### config.mk
export PLATFORM = ihp-sg13g2
export DESIGN_NAME = mem_port_arbiter_flat
export DESIGN_NICKNAME = d
export VERILOG_FILES = /design/src/rtl/mem_port_arbiter_if.sv /design/src/rtl/mem_port_arbiter.sv /design/src/flat_wrapper.sv
export SDC_FILE = /design/constraint.sdc
export NUM_CORES = 1
export LEC_CHECK = 0
export ABC_AREA = 1
export BUFFER_PORTS_ARGS = -buffer_cell sg13g2_buf_2
export CAP_MARGIN = 20
export CORE_MARGIN = 20
export CORE_UTILIZATION = 50
export CTS_BUF_LIST = sg13g2_buf_8 sg13g2_buf_16
export CTS_CLUSTER_SIZE = 6
export DETAILED_ROUTE_END_ITERATION = 8
export GPL_TIMING_DRIVEN = 0
export PLACE_DENSITY = 0.81
export SKIP_LAST_GASP = 1
export SYNTH_ARGS = -nofsm -noshare
export SYNTH_HDL_FRONTEND = slang
export SYNTH_SLANG_ARGS = --single-unit
### constraint.sdc
create_clock -name clk -period 1.36 [get_ports clk]
set_clock_uncertainty 0.15 [all_clocks]
set_input_delay 0.068 -clock clk [delete_from_list [all_inputs] [get_ports clk]]
set_output_delay 0.068 -clock clk [all_outputs]
set_load 0.02 [all_outputs]
### src/rtl/mem_port_arbiter_if.sv
// Bundle of the fetch, data and external-memory signals around mem_port_arbiter.
// Handshakes: each *_Req is held until its one-cycle *_Valid pulse; External_MemEn is held until the cycle External_MemReady=1.
interface mem_port_arbiter_if #(parameter int XLEN = 32);
  localparam int NB = XLEN / 8;

  logic            Instr_Req;
  logic [XLEN-1:0] Instr_Adr;
  logic            Instr_Valid;
  logic [XLEN-1:0] Instr_Data;

  logic            Data_Req;
  logic            Data_WriteEn;
  logic [NB-1:0]   Data_WriteByteEn;
  logic [XLEN-1:0] Data_Adr;
  logic [XLEN-1:0] Data_WriteData;
  logic            Data_Valid;
  logic [XLEN-1:0] Data_ReadData;

  logic            Stall_F;
  logic            Stall_M;

  logic            External_MemEn;
  logic            External_MemWriteEn;
  logic [NB-1:0]   External_MemWriteByteEn;
  logic [XLEN-1:0] External_MemAdr;
  logic [XLEN-1:0] External_MemWriteData;
  logic            External_MemReady;
  logic            External_MemRespValid;
  logic [XLEN-1:0] External_MemReadData;

  modport slave (
    input  Instr_Req, Instr_Adr,
    input  Data_Req, Data_WriteEn, Data_WriteByteEn, Data_Adr, Data_WriteData,
    input  External_MemReady, External_MemRespValid, External_MemReadData,
    output Instr_Valid, Instr_Data, Data_Valid, Data_ReadData, Stall_F, Stall_M,
    output External_MemEn, External_MemWriteEn, External_MemWriteByteEn,
    output External_MemAdr, External_MemWriteData
  );

  modport master (
    output Instr_Req, Instr_Adr,
    output Data_Req, Data_WriteEn, Data_WriteByteEn, Data_Adr, Data_WriteData,
    output External_MemReady, External_MemRespValid, External_MemReadData,
    input  Instr_Valid, Instr_Data, Data_Valid, Data_ReadData, Stall_F, Stall_M,
    input  External_MemEn, External_MemWriteEn, External_MemWriteByteEn,
    input  External_MemAdr, External_MemWriteData
  );
endinterface

### src/rtl/mem_port_arbiter.sv
// Shares one external memory port between fetch and data requesters, one access in flight.
// Data has priority; a streak counter forces a waiting fetch through after MAX_DATA_STREAK data grants.
module mem_port_arbiter #(
  parameter int XLEN            = 32,
  parameter int MAX_DATA_STREAK = 4,
  localparam int SW             = (MAX_DATA_STREAK > 0) ? $clog2(MAX_DATA_STREAK + 1) : 1
) (
  input  logic          clk,
  input  logic          reset_n,
  mem_port_arbiter_if.slave bus,
  output logic [1:0]    state_dbg,
  output logic [SW-1:0] streak_dbg
);
  localparam int NB = XLEN / 8;

  typedef enum logic [1:0] {IDLE = 2'd0, ISSUE = 2'd1, WAIT = 2'd2, DONE = 2'd3} state_t;

  state_t          state, state_nxt;
  logic [SW-1:0]   streak;
  logic            owner_data;
  logic [XLEN-1:0] adr_q;
  logic [XLEN-1:0] wdata_q;
  logic            we_q;
  logic [NB-1:0]   ben_q;
  logic            instr_valid_q, data_valid_q;
  logic [XLEN-1:0] instr_data_q, data_rdata_q;
  logic            grant_data, grant_instr;

  always_comb begin
    grant_data  = 1'b0;
    grant_instr = 1'b0;
    if (bus.Data_Req && bus.Instr_Req) begin
      if ((MAX_DATA_STREAK != 0) && (streak == SW'(MAX_DATA_STREAK))) grant_instr = 1'b1;
      else                                                             grant_data  = 1'b1;
    end else begin
      grant_data  = bus.Data_Req;
      grant_instr = bus.Instr_Req;
    end
  end

  always_comb begin
    state_nxt = state;
    case (state)
      IDLE:    if (bus.Instr_Req || bus.Data_Req) state_nxt = ISSUE;
      ISSUE:   if (bus.External_MemReady)         state_nxt = WAIT;
      WAIT:    if (bus.External_MemRespValid)     state_nxt = DONE;
      DONE:    state_nxt = IDLE;
      default: state_nxt = IDLE;
    endcase
  end

  always_ff @(posedge clk) begin
    if (!reset_n) begin
      state         <= IDLE;
      streak        <= '0;
      owner_data    <= 1'b0;
      adr_q         <= '0;
      wdata_q       <= '0;
      we_q          <= 1'b0;
      ben_q         <= '0;
      instr_valid_q <= 1'b0;
      data_valid_q  <= 1'b0;
      instr_data_q  <= '0;
      data_rdata_q  <= '0;
    end else begin
      state         <= state_nxt;
      instr_valid_q <= 1'b0;
      data_valid_q  <= 1'b0;
      if (state == IDLE && (grant_data || grant_instr)) begin
        owner_data <= grant_data;
        adr_q      <= (grant_data ? bus.Data_Adr : bus.Instr_Adr) & ~XLEN'(NB - 1);
        we_q       <= grant_data & bus.Data_WriteEn;
        ben_q      <= (grant_data && bus.Data_WriteEn) ? bus.Data_WriteByteEn : '0;
        wdata_q    <= (grant_data && bus.Data_WriteEn) ? bus.Data_WriteData : '0;
        // Streak only counts data grants that actually made a fetch wait.
        if (grant_instr || !bus.Instr_Req)           streak <= '0;
        else if (streak != SW'(MAX_DATA_STREAK))     streak <= streak + 1'b1;
      end
      if (state == WAIT && bus.External_MemRespValid) begin
        if (owner_data) begin
          data_valid_q <= 1'b1;
          data_rdata_q <= we_q ? '0 : bus.External_MemReadData;
        end else begin
          instr_valid_q <= 1'b1;
          instr_data_q  <= bus.External_MemReadData;
        end
      end
    end
  end

  assign bus.External_MemEn          = (state == ISSUE);
  assign bus.External_MemWriteEn     = we_q;
  assign bus.External_MemWriteByteEn = ben_q;
  assign bus.External_MemAdr         = adr_q;
  assign bus.External_MemWriteData   = wdata_q;

  assign bus.Instr_Valid   = instr_valid_q;
  assign bus.Instr_Data    = instr_data_q;
  assign bus.Data_Valid    = data_valid_q;
  assign bus.Data_ReadData = data_rdata_q;
  assign bus.Stall_F       = bus.Instr_Req & ~instr_valid_q;
  assign bus.Stall_M       = bus.Data_Req & ~data_valid_q;

  assign state_dbg  = state;
  assign streak_dbg = streak;
endmodule
### src/flat_wrapper.sv
// flat-port wrapper written by rule: the top's interface ports become plain ports
module mem_port_arbiter_flat 
#(
  parameter int XLEN            = 32,
  parameter int MAX_DATA_STREAK = 4,
  localparam int SW             = (MAX_DATA_STREAK > 0) ? $clog2(MAX_DATA_STREAK + 1) : 1
)
  (clk, reset_n, state_dbg, streak_dbg, bus_Instr_Req, bus_Instr_Adr, bus_Data_Req, bus_Data_WriteEn, bus_Data_WriteByteEn, bus_Data_Adr, bus_Data_WriteData, bus_External_MemReady, bus_External_MemRespValid, bus_External_MemReadData, bus_Instr_Valid, bus_Instr_Data, bus_Data_Valid, bus_Data_ReadData, bus_Stall_F, bus_Stall_M, bus_External_MemEn, bus_External_MemWriteEn, bus_External_MemWriteByteEn, bus_External_MemAdr, bus_External_MemWriteData);
  mem_port_arbiter_if #(.XLEN(XLEN)) bus_i ();
  input  logic clk;
  input  logic reset_n;
  output logic [1:0] state_dbg;
  output logic [SW-1:0] streak_dbg;
  input wire logic [$bits(bus_i.Instr_Req)-1:0] bus_Instr_Req;
  input wire logic [$bits(bus_i.Instr_Adr)-1:0] bus_Instr_Adr;
  input wire logic [$bits(bus_i.Data_Req)-1:0] bus_Data_Req;
  input wire logic [$bits(bus_i.Data_WriteEn)-1:0] bus_Data_WriteEn;
  input wire logic [$bits(bus_i.Data_WriteByteEn)-1:0] bus_Data_WriteByteEn;
  input wire logic [$bits(bus_i.Data_Adr)-1:0] bus_Data_Adr;
  input wire logic [$bits(bus_i.Data_WriteData)-1:0] bus_Data_WriteData;
  input wire logic [$bits(bus_i.External_MemReady)-1:0] bus_External_MemReady;
  input wire logic [$bits(bus_i.External_MemRespValid)-1:0] bus_External_MemRespValid;
  input wire logic [$bits(bus_i.External_MemReadData)-1:0] bus_External_MemReadData;
  output wire logic [$bits(bus_i.Instr_Valid)-1:0] bus_Instr_Valid;
  output wire logic [$bits(bus_i.Instr_Data)-1:0] bus_Instr_Data;
  output wire logic [$bits(bus_i.Data_Valid)-1:0] bus_Data_Valid;
  output wire logic [$bits(bus_i.Data_ReadData)-1:0] bus_Data_ReadData;
  output wire logic [$bits(bus_i.Stall_F)-1:0] bus_Stall_F;
  output wire logic [$bits(bus_i.Stall_M)-1:0] bus_Stall_M;
  output wire logic [$bits(bus_i.External_MemEn)-1:0] bus_External_MemEn;
  output wire logic [$bits(bus_i.External_MemWriteEn)-1:0] bus_External_MemWriteEn;
  output wire logic [$bits(bus_i.External_MemWriteByteEn)-1:0] bus_External_MemWriteByteEn;
  output wire logic [$bits(bus_i.External_MemAdr)-1:0] bus_External_MemAdr;
  output wire logic [$bits(bus_i.External_MemWriteData)-1:0] bus_External_MemWriteData;
  assign bus_i.Instr_Req = bus_Instr_Req;
  assign bus_i.Instr_Adr = bus_Instr_Adr;
  assign bus_i.Data_Req = bus_Data_Req;
  assign bus_i.Data_WriteEn = bus_Data_WriteEn;
  assign bus_i.Data_WriteByteEn = bus_Data_WriteByteEn;
  assign bus_i.Data_Adr = bus_Data_Adr;
  assign bus_i.Data_WriteData = bus_Data_WriteData;
  assign bus_i.External_MemReady = bus_External_MemReady;
  assign bus_i.External_MemRespValid = bus_External_MemRespValid;
  assign bus_i.External_MemReadData = bus_External_MemReadData;
  assign bus_Instr_Valid = bus_i.Instr_Valid;
  assign bus_Instr_Data = bus_i.Instr_Data;
  assign bus_Data_Valid = bus_i.Data_Valid;
  assign bus_Data_ReadData = bus_i.Data_ReadData;
  assign bus_Stall_F = bus_i.Stall_F;
  assign bus_Stall_M = bus_i.Stall_M;
  assign bus_External_MemEn = bus_i.External_MemEn;
  assign bus_External_MemWriteEn = bus_i.External_MemWriteEn;
  assign bus_External_MemWriteByteEn = bus_i.External_MemWriteByteEn;
  assign bus_External_MemAdr = bus_i.External_MemAdr;
  assign bus_External_MemWriteData = bus_i.External_MemWriteData;
  mem_port_arbiter #(.XLEN(XLEN), .MAX_DATA_STREAK(MAX_DATA_STREAK)) u_core (.clk(clk), .reset_n(reset_n), .bus(bus_i), .state_dbg(state_dbg), .streak_dbg(streak_dbg));
endmodule
# After elaboration in Yosys (flattened, before gate mapping)
# Cells that the tools add are included.
# W data, S select, Z words.
[word_totals]
out_inout_bits = 143
regBits = 139
input_bits = 139
elab_cells = 57
[classes]
bitwise_logic = 6
eq_ne = 8
mux = 16
n_reduce_logical = 15
add_sub_neg = 1
[ops]
columns = ["op", "count"]
rows = [
  ["$mux W32", 3],
  ["$pmux W2 S4", 1],
  ["$reduce_and A2 Y1", 4],
  ["$mux W1", 6],
  ["$mux W2", 3],
  ["$mux W3", 2],
  ["$eq A2 B2 Y1 const B", 2],
  ["$logic_and A1 B1 Y1", 4],
  ["$mux W4", 1],
  ["$ne A2 B2 Y1 const B", 2],
  ["$add A3 B1 Y3 const B", 1],
  ["$and A1 B1 Y1", 3],
  ["$eq A3 B3 Y1 const B", 1],
  ["$logic_or A1 B1 Y1", 3],
  ["$ne A3 B3 Y1 const B", 1],
  ["$not A1 Y1", 3],
  ["$reduce_and A3 Y1", 1],
  ["$eq A2 B1 Y1 const B", 1],
  ["$logic_not A2 Y1", 1],
  ["$ne A2 B1 Y1 const B", 1],
  ["$reduce_bool A2 Y1", 1],
  ["$logic_not A1 Y1", 1],
]

# Depth between registers and ports, before layout
# Gate-level depths: netlist (run 1).
[depth]
depth_word = 6
mapped_depth = 9
mapped_depth_nobuf = 6

# Least setup slack after synthesis (run 1)
# OpenSTA, ideal clock, no wires.
[synth_path]
path_type = "reg2reg"
from = "register u_core.state[1], in the netlist u_core.state_dbg[1]"
to = "register u_core.instr_data_q[0], in the netlist u_core.bus.Instr_Data[0]"
n_path_buf = 3
path_stages_with_launch = 8
setup_ns = 0.123
path_slack_ns = 0.212
arrival_time_ns = 0.875
cell_sequence = "dfrbpq_1 -> nor2b_2 -> nand3b_1 -> buf_1 -> buf_4 -> buf_4 -> o21ai_1 -> a21oi_1"
[synth_between]
elab_chain_cells = 3
[synth_rtl]
columns = ["element", "line_no", "rtl"]
rows = [
  ["start: declaration", "mem_port_arbiter.sv:18", "state_t state, state_nxt;"],
  ["start signal: assignment", "mem_port_arbiter.sv:66", "state <= state_nxt;"],
  ["$eq A2 B2 Y1", "mem_port_arbiter.sv:79", "if (state == WAIT && bus.External_MemRespValid) begin"],
  ["$logic_and A1 B1 Y1", "mem_port_arbiter.sv:79", ""],
  ["$reduce_and A2 Y1 (no line)", "--", ""],
  ["end signal: assignment", "mem_port_arbiter.sv:85", "instr_data_q <= bus.External_MemReadData;"],
  ["end: declaration", "mem_port_arbiter.sv:26", "logic [XLEN-1:0] instr_data_q, data_rdata_q;"],
]
# Every way passes these cells.
# A chain may end at the register's enable or synchronous reset.

# Worst setup path after layout (run 1)
[layout_path]
from = "register u_core.state[0], in the netlist u_core.state_dbg[0]"
to = "register u_core.wdata_q[25], in the netlist u_core.bus.External_MemWriteData[25]"
[layout_between]
elab_chain_cells = 2
[layout_rtl]
columns = ["element", "line_no", "rtl"]
rows = [
  ["$logic_not A2 Y1", "mem_port_arbiter.sv:69", "if (state == IDLE && (grant_data || grant_instr)) begin"],
  ["$logic_and A1 B1 Y1", "mem_port_arbiter.sv:69", ""],
  ["end signal: assignment", "mem_port_arbiter.sv:74", "wdata_q <= (grant_data && bus.Data_WriteEn) ? bus.Data_WriteData : '0;"],
  ["end: declaration", "mem_port_arbiter.sv:22", "logic [XLEN-1:0] wdata_q;"],
]
# Every way passes these cells.

==> key figures, run 1 <==
Placed design
  – Routability cong.: ~0.6
  – Instance area at placement: 0.01594 mm2
  – Port Buffer Count: between 200 and 300
  – Placement Setup Slack: -559.2 ps
  – Post-detailed-placement half-perimeter wirelength: 26660 um

Global routing
  – Global-route total usage across every layer: 0.1422
  – Overflow left after global routing: 0
  – Maximum number of pins on one net before global-route repair: 17
  – Number of global-route vias before repair: between 7000 and 8000
  – Global-route wire length before repair: 60800 um
  – Antenna violations before repair: 0

Setup path
  – Cell with the biggest individual delay on the critical path: dfrbpq_2
  – Most prevalent standard cell on the critical path: buf_16
  – Worst endpoint required time: 1450 ps
  – Worst-case register-to-register setup slack: -20 ps
  – Peak per-stage delay on the critical path: 200 ps
  – Crit start category: flip-flop
  – Cells along the critical path: nor2_2, nor2b_2, buf_8, inv_8, buf_16, buf_16, buf_16, buf_16, nor3_2, nor2b_1, nor2b_1
  – Crit-path leading delay family: simple AND/OR/NAND/NOR gates
  – Launch point of the worst path: u_core.state_dbg[0]
  – Startpoint of the worst register-to-register path: u_core.state_dbg[0]
  – Arrival time of data at the critical path endpoint: 1460 ps
  – Type of the setup path with the least slack: reg2reg
  – Critical-path maximum fanout: 8
  – Capturing element type of the critical path: flip-flop
  – Buffer and inverter count on the worst path: 6

Run
  – Max-cap violations: 0

Synth
  – Number of instances in the synthesized netlist: 743
  – Flip-flop and latch count after synthesis: 139
  – Synthesized area per cell: 16.22 um2
  – Netlist cell types: 24
  – Combined area of all synthesized cells: 0.01205 mm2
  – Register area share after synthesis: 0.5650
  – Syn. warnings: 1

STA
  – Final number of hold-violating endpoints: 0
  – Number of setup violations in the final report: 1
  – Final number of max-transition violations: 0
  – Final min period: between 1000 and 1500 ps
  – Slack of the critical path: -15.31 ps
  – Final Cycle Share: 1.011
  – Number of max-fanout violations in the final report: 1
  – RSZ-0062 raised after global routing: yes
  – Smallest hold slack: 115.5 ps
  – Pin slew with the least headroom to its limit: 213.8 ps
  – Highest clock rate: 727.1 MHz
  – Normalized max-slew margin: 0.9147

Routing
  – 1st-pass router iterations: 5
  – Vias/cell: 5.709
  – Drt wl/cell: 30.44 um
  – Routed Wire Length: approximately 44000 um
  – DRT antenna net count: 0
  – DRC errors left: 0
  – Total via count in the routed design: between 8000 and 9000
  – Initial DRC Count: 714

Outcome
  – Failing checks: max-fanout violations, negative setup slack
  – Status: complete, but fails checks

Cells and area
  – Fin nets: about 1600
  – Synthesis-to-layout area growth: 71.23%
  – Share of post-route cells with drive strength above 1: 0.3020
  – Area of all placed cells without fillers: slightly above 0.02 mm2
  – Post-layout utilization of the core: 0.8803
  – Antenna fix cells: 0

Min path
  – Hold Crit Class: in2reg
  – Worst hold start: bus_Data_Adr[26]

Die
  – Die X: a little under 200 um
  – Number of top-level pins: around 280
  – Starting utilization of the core area: 0.5141
  – Tapcell Cnt: 0
  – Overall die area: 0.03812 mm2
  – Area of the core: 0.02344 mm2
  – Chip height: 195.3 um
  – Number of standard-cell rows in the floorplan: 40

Clock tree
  – Number of buffers created by CTS: 49
  – Clock-pin slew of the registers on the worst-case setup and hold paths: 30 ps
  – Cell chosen for the clock root: buf_8
  – Depth of the CTS H-tree: 5
  – Clock Sinks: 139
  – Number of buffers on the longest clock path: 3
  – Clock latency reported for the late side of the worst-skew pair: approximately 370 ps
  – CTS tree: built

Power
  – Power density over the cells: 605.9 mW/mm2
  – Leakage: 410.4 nW
  – Maximum VDD drop: 14.84 mV
## cell usage after synthesis
master,instances,area [um2]
nand2_1,105,762.0
nand3b_1,1,12.70
nand3_1,36,326.6
nor2b_1,76,689.5
buf_8,6,141.5
dfrbpq_1,139,6809
inv_2,1,7.258
nor3_1,22,199.6
o21ai_1,97,880.0
buf_4,10,145.2
tiehi,1,7.258
inv_1,75,408.2
nor2b_2,2,25.40
inv_4,1,10.89
nor2_1,6,43.55
a21oi_2,1,14.52
nor2_2,2,21.77
a22oi_1,1,10.85
buf_1,28,203.2
a21oi_1,98,889.1
nor3_2,17,277.6
tielo,1,7.258
and3_1,1,12.70
buf_2,16,145.2
## power by group
| group | internal, mW | switching (mW) |
|---|---|---|
| clock | 3.51 | 1.57 |
| combinational | 0.765 | 0.805 |
| sequential | 5.78 | 0.0753 |
## metal layers
| layer | wire (um) | vias up | GRT usage |
|---|---|---|---|
| Metal1 | - | 3792 | - |
| Metal5 | 24 | - | 0 |
| Metal2 | 23340 | 3917 | 0.3910 |
| Metal3 | 15580 | 548 | 0.1803 |
| Metal4 | 5100 | 4 | 0.02528 |
## worst min-delay path: stages
cell and delay, ps:
dlygate4sd3_1 360, buf_2 70, nand2_1 40, a21oi_1 60
## layout make-up
cell class,count,area [um2]
buffer,59,705.8
clock buffer,49,1504
clock inverter,11,59.88
fill,664,2807
inverter,77,437.3
multi-input combinational,465,4275
sequential,139,6819
tie,141,1023
timing repair buffer,506,5812
## path summary, 6_finish.rpt
kind | cells past startpoint | to
worst max-delay path | 11 | u_core.bus.External_MemWriteData[25]
worst max register to register | 11 | u_core.bus.External_MemWriteData[25]
worst min-delay path | 4 | u_core.bus.External_MemAdr[26]
worst min register to register | 2 | u_core.bus.Instr_Data[30]
## stage by stage
stage / std cells / total power [mW] / setup TNS [ps]
detailed placement: 1211 / 6.946 / -28310
CTS: 1414 / 12.23 / 0
floorplan: 882 / 6.456 / 0
global route: 1447 / 12.80 / -1288
finish: 1447 / 12.50 / -15.31
global placement: 1156 / 6.874 / 0
## what timing repair did
| item | CTS | global route |
|---|---|---|
| pin swaps | 2 | 19 |
| setup endpoints to repair | 111 | 119 |
| setup buffers | 7 | 33 |
| hold buffers | 137 | 0 |
| resized for setup | 34 | 71 |
| hold endpoints to repair | 139 | 0 |
## flip-flops by register name (all words and copies together) (netlist names)
signal,count
u_core.bus.External_MemWriteData,32
u_core.bus.Instr_Data,32
u_core.bus.Data_Valid,1
u_core.bus.External_MemWriteEn,1
u_core.owner_data,1
u_core.bus.External_MemAdr,30
u_core.bus.Data_ReadData,32
u_core.state_dbg,2
u_core.streak_dbg,3
u_core.bus.External_MemWriteByteEn,4
u_core.bus.Instr_Valid,1
## cell families (layout without fill, tap and decap cells)
| logic type | Yosys count | after routing | share of synthesized area |
|---|---|---|---|
| other | 2 | 141 | 0.001204 |
| flip-flops | 139 | 139 | 0.5650 |
| buffers and inverters | 137 | 702 | 0.08808 |
| AO/OA/AOI/OAI | 197 | 197 | 0.1489 |
| AND/OR/NAND/NOR | 268 | 268 | 0.1968 |
## cells in the final DEF, fill, tap and decap left out, drive strengths merged
master,netlist,layout
a21oi,99,99
a22oi,1,1
and3,1,1
buf,60,477
dfrbpq,139,139
dlygate4sd3,0,137
inv,77,88
nand2,105,105
nand3,36,36
nand3b,1,1
nor2,8,8
nor2b,78,78
nor3,39,39
o21ai,97,97
tiehi,1,139
tielo,1,2
No activity file was read; power rests on OpenSTA's default activity.
==> inputs of run 2 (changes only) <==
- ABC_AREA: 1 -> unset
- CORE_UTILIZATION: 50 -> 53
- PLACE_DENSITY: 0.81 -> 0.87
- SKIP_CTS_REPAIR_TIMING: unset -> 1
- clock period: 1.36 -> 1.65 ns (I/O delays scaled with it)
==> run 2 against run 1 <==
The flow finishes with violations (negative hold slack, max-fanout violations, negative setup slack); sequential cell count is the same; register-to-register slack worse by 40 ps; worst setup slack worse by 39 ps.
==> key figures, run 2 <==
Die
  – Die X: 184.4 um (-5.6%)
  – Number of standard-cell rows in the floorplan: 37 (-7.5%)
  – Starting utilization of the core area: 0.5485 (+0.03438)
  – Area of the core: 0.02014 mm2 (-14%)
  – Chip height: 184.4 um (-5.6%)
  – Overall die area: 0.03399 mm2 (-11%)
  – Tapcell Cnt: 0 (unchanged)
  – Number of top-level pins: 282 (unchanged)

Setup path
  – Arrival time of data at the critical path endpoint: 1760 ps (+300 ps)
  – Worst endpoint required time: 1700 ps (+250 ps)
  – Crit start category: flip-flop
  – Capturing element type of the critical path: flip-flop
  – Type of the setup path with the least slack: reg2reg
  – Critical-path maximum fanout: 8 (unchanged)
  – Worst-case register-to-register setup slack: -50 ps (-40 ps)

Synth
  – Dominant cells by area after synthesis: dfrbpq_1, a21oi_1, nand2_1
  – Netlist cell types: 28 (+17%)
  – Synth area leader: dfrbpq_1
  – Syn. warnings: 1 (unchanged)
  – Register area share after synthesis: 0.6165 (+0.05149)
  – Dominant register cell in the synthesized netlist: dfrbpq_1
  – Combined area of all synthesized cells: 0.01105 mm2 (-8.3%)
  – Synthesized area per cell: 17.53 um2 (+8.1%)
  – Top cells by count, synth: dfrbpq_1, nand2_1, a21oi_1
  – Leading cell type by number of instances after synthesis: dfrbpq_1
  – Area fraction of the dominant cell type after synthesis: 0.6165 (+0.05149)
  – Number of instances in the synthesized netlist: 630 (-15%)
  – Flip-flop and latch count after synthesis: 139 (unchanged)

Cells and area
  – Number of fillers in the final layout: 486 (-27%)
  – Most used cells in the layout excluding fill and tap cells: buf_2, dlygate4sd3_1, dfrbpq_1, tiehi, nand2_1
  – Fin nets: 1412 (-10%)
  – Combined area of the multi-input logic cells: 0.003251 mm2 (-24%)
  – Antenna fix cells: 0 (unchanged)
  – Seq. cell area: 0.006809 mm2 (-0.13%)
  – Share of post-route cells with drive strength above 1: 0.2839 (-0.01807)
  – Synthesis-to-layout area growth: 69.00%
  – Final non-filler cell total: 1282 (-11%)
  – Post-layout utilization of the core: 0.9269 (+0.04667)
  – Area of all placed cells without fillers: 0.01867 mm2 (-9.5%)
  – Most common library cell in the layout ignoring fill and taps: buf_2

Placed design
  – # placed instances: 1083 (-11%)
  – Instance area at placement: 0.01483 mm2 (-7.0%)
  – Port Buffer Count: 274 (unchanged)
  – Post-detailed-placement half-perimeter wirelength: 23770 um (-11%)
  – Routability cong.: 0.6000 (+1.4%)
  – Placement Setup Slack: 38.86 ps (+598.0 ps)

Routing
  – Drt wl/cell: 33.99 um (+12%)
  – Routed Wire Length: 43580 um (-1.1%)
  – Vias/cell: 5.966 (+4.5%)
  – DRC errors left: 0 (unchanged)
  – DRT antenna net count: 0 (unchanged)
  – Initial DRC Count: 949 (+33%)
  – Total via count in the routed design: 7649 (-7.4%)
  – 1st-pass router iterations: 5 (unchanged)

Clock tree
  – Clock-pin slew of the registers on the worst-case setup and hold paths: 30 ps (about the same)
  – Clock Sinks: 139 (unchanged)
  – Depth of the CTS H-tree: 5 (unchanged)
  – Number of buffers on the longest clock path: 3 (unchanged)
  – Cell chosen for the clock root: buf_8
  – Number of buffers created by CTS: 49 (unchanged)
  – CTS tree: built
  – Clock latency reported for the late side of the worst-skew pair: 370 ps (about the same)

Power
  – Part of the total power dissipated in the clock network: 0.421 (+0.015)
  – Fraction of power spent switching nets: 0.1956 (-0.0003779)
  – Maximum VDD drop: 23.98 mV (+62%)
  – Overall Power: 10.09 mW (-19%)
  – Leakage: 305.4 nW (-26%)
  – Power density over the cells: 540.5 mW/mm2 (-11%)
  – Sw power: 1.973 mW (-19%)
  – Cell-internal power: 8.117 mW (-19%)
  – Combinational power share: 0.101 (-0.025)
  – Portion of total power attributed to sequential cells: 0.478 (+0.010)

Global routing
  – Global-route total usage across every layer: 0.1169 (-0.02527)
  – Antenna violations before repair: 0 (unchanged)
  – Overflow left after global routing: 0 (unchanged)
  – Global-route wire length before repair: 43910 um (-28%)
  – Maximum number of pins on one net before global-route repair: 17 (unchanged)
  – Number of global-route vias before repair: 5999 (-23%)

STA
  – Number of max-fanout violations in the final report: 1 (unchanged)
  – Pin slew with the least headroom to its limit: 282.5 ps (+68.69 ps)
  – Final number of hold-violating endpoints: 1 (+1)
  – Summed negative setup slack over all endpoints: -53.81 ps (-38.50 ps)
  – Smallest hold slack: -1.379 ps (-116.9 ps)
  – Highest clock rate: 586.9 MHz (-19%)
  – Final number of max-transition violations: 0 (unchanged)
  – Slack of the critical path: -53.81 ps (-38.50 ps)
  – Number of setup violations in the final report: 1 (unchanged)
  – Final Cycle Share: 1.033 (+0.02136)
  – RSZ-0062 raised after global routing: yes
  – Final min period: 1704 ps (+328.5 ps)
  – Normalized max-slew margin: 0.8873 (-0.02739)

Min path
  – Hold Crit Class: in2reg

Outcome
  – Failing checks: negative hold slack, max-fanout violations, negative setup slack
  – Status: complete, but fails checks

Run
  – Max-cap violations: 0 (unchanged)
-- run 2: cell types whose count changed after synthesis, sizes merged, moves of 2 or more --
cell	delta
o21ai	-29
nor2b	-72
and2	+4
nand4	+2
inv	-5
nor3	-35
a22oi	+33
nand2b	+34
buf	-11
nand3	-34
-- run 2: logic make-up after synthesis --
logic type | after synthesis | share of synthesized area
and+or+nand+nor | 165 | 0.1203
other | 2 | 0.001314
AOI/OAI and AO/OA | 202 | 0.1727
xor gates and xnor gates | 1 | 0.001314
DFF | 139 | 0.6165
buffers and inverters | 121 | 0.08789
-- run 2: final timing paths --
kind                                               from                               endpoint  cells after the start
setup / recovery                    u_core.state_dbg[0]               u_core.bus.Instr_Data[3]                      9
hold / removal                bus_External_MemRespValid            u_core.bus.Data_ReadData[1]                      6
setup reg to reg                    u_core.state_dbg[0]               u_core.bus.Instr_Data[3]                      9
hold reg to reg   u_core.bus.External_MemWriteByteEn[2]  u_core.bus.External_MemWriteByteEn[2]                      2
-- run 2: routing by layer --
layer | GRT usage | wire, um | vias to the layer above
Metal2 | 0.3018 | 22770 | 3639
Metal5 | 0 | 72 | -
Metal3 | 0.1800 | 15460 | 670
Metal4 | 0 | 5281 | 8
Metal1 | - | - | 3332
-- run 2: power groups by stage --
| stage | logic (mW) | registers, mW | clock network [mW] |
|---|---|---|---|
| 6_report | 1.02 | 4.82 | 4.25 |
| 5_1_grt | 1.08 | 4.83 | 4.37 |
| 4_1_cts | 0.726 | 4.81 | 4.14 |
| 3_5_place_dp | 0.719 | 4.84 | 0 |
| 3_3_place_gp | 0.676 | 4.84 | 0 |
| 2_1_floorplan | 0.291 | 4.92 | 0 |
-- run 2: cell type report --
type                    count  area share
repair buffers            453      0.2705
inverters                  72     0.02099
multi-input cells         368      0.1742
plain buffers              49     0.03100
flip-flops and latches    139      0.3648
clock inverters            11    0.003207
tie cells                 141     0.05482
clock buffers              49     0.08057
-- run 2: critical path, cell delays in order, from the launching register on --
cell	delay, ps
dfrbpq_1	180
buf_4	90
nand2b_2	130
nor3_2	100
buf_4	140
buf_2	160
buf_8	110
buf_1	190
nand2_1	130
a21oi_1	160
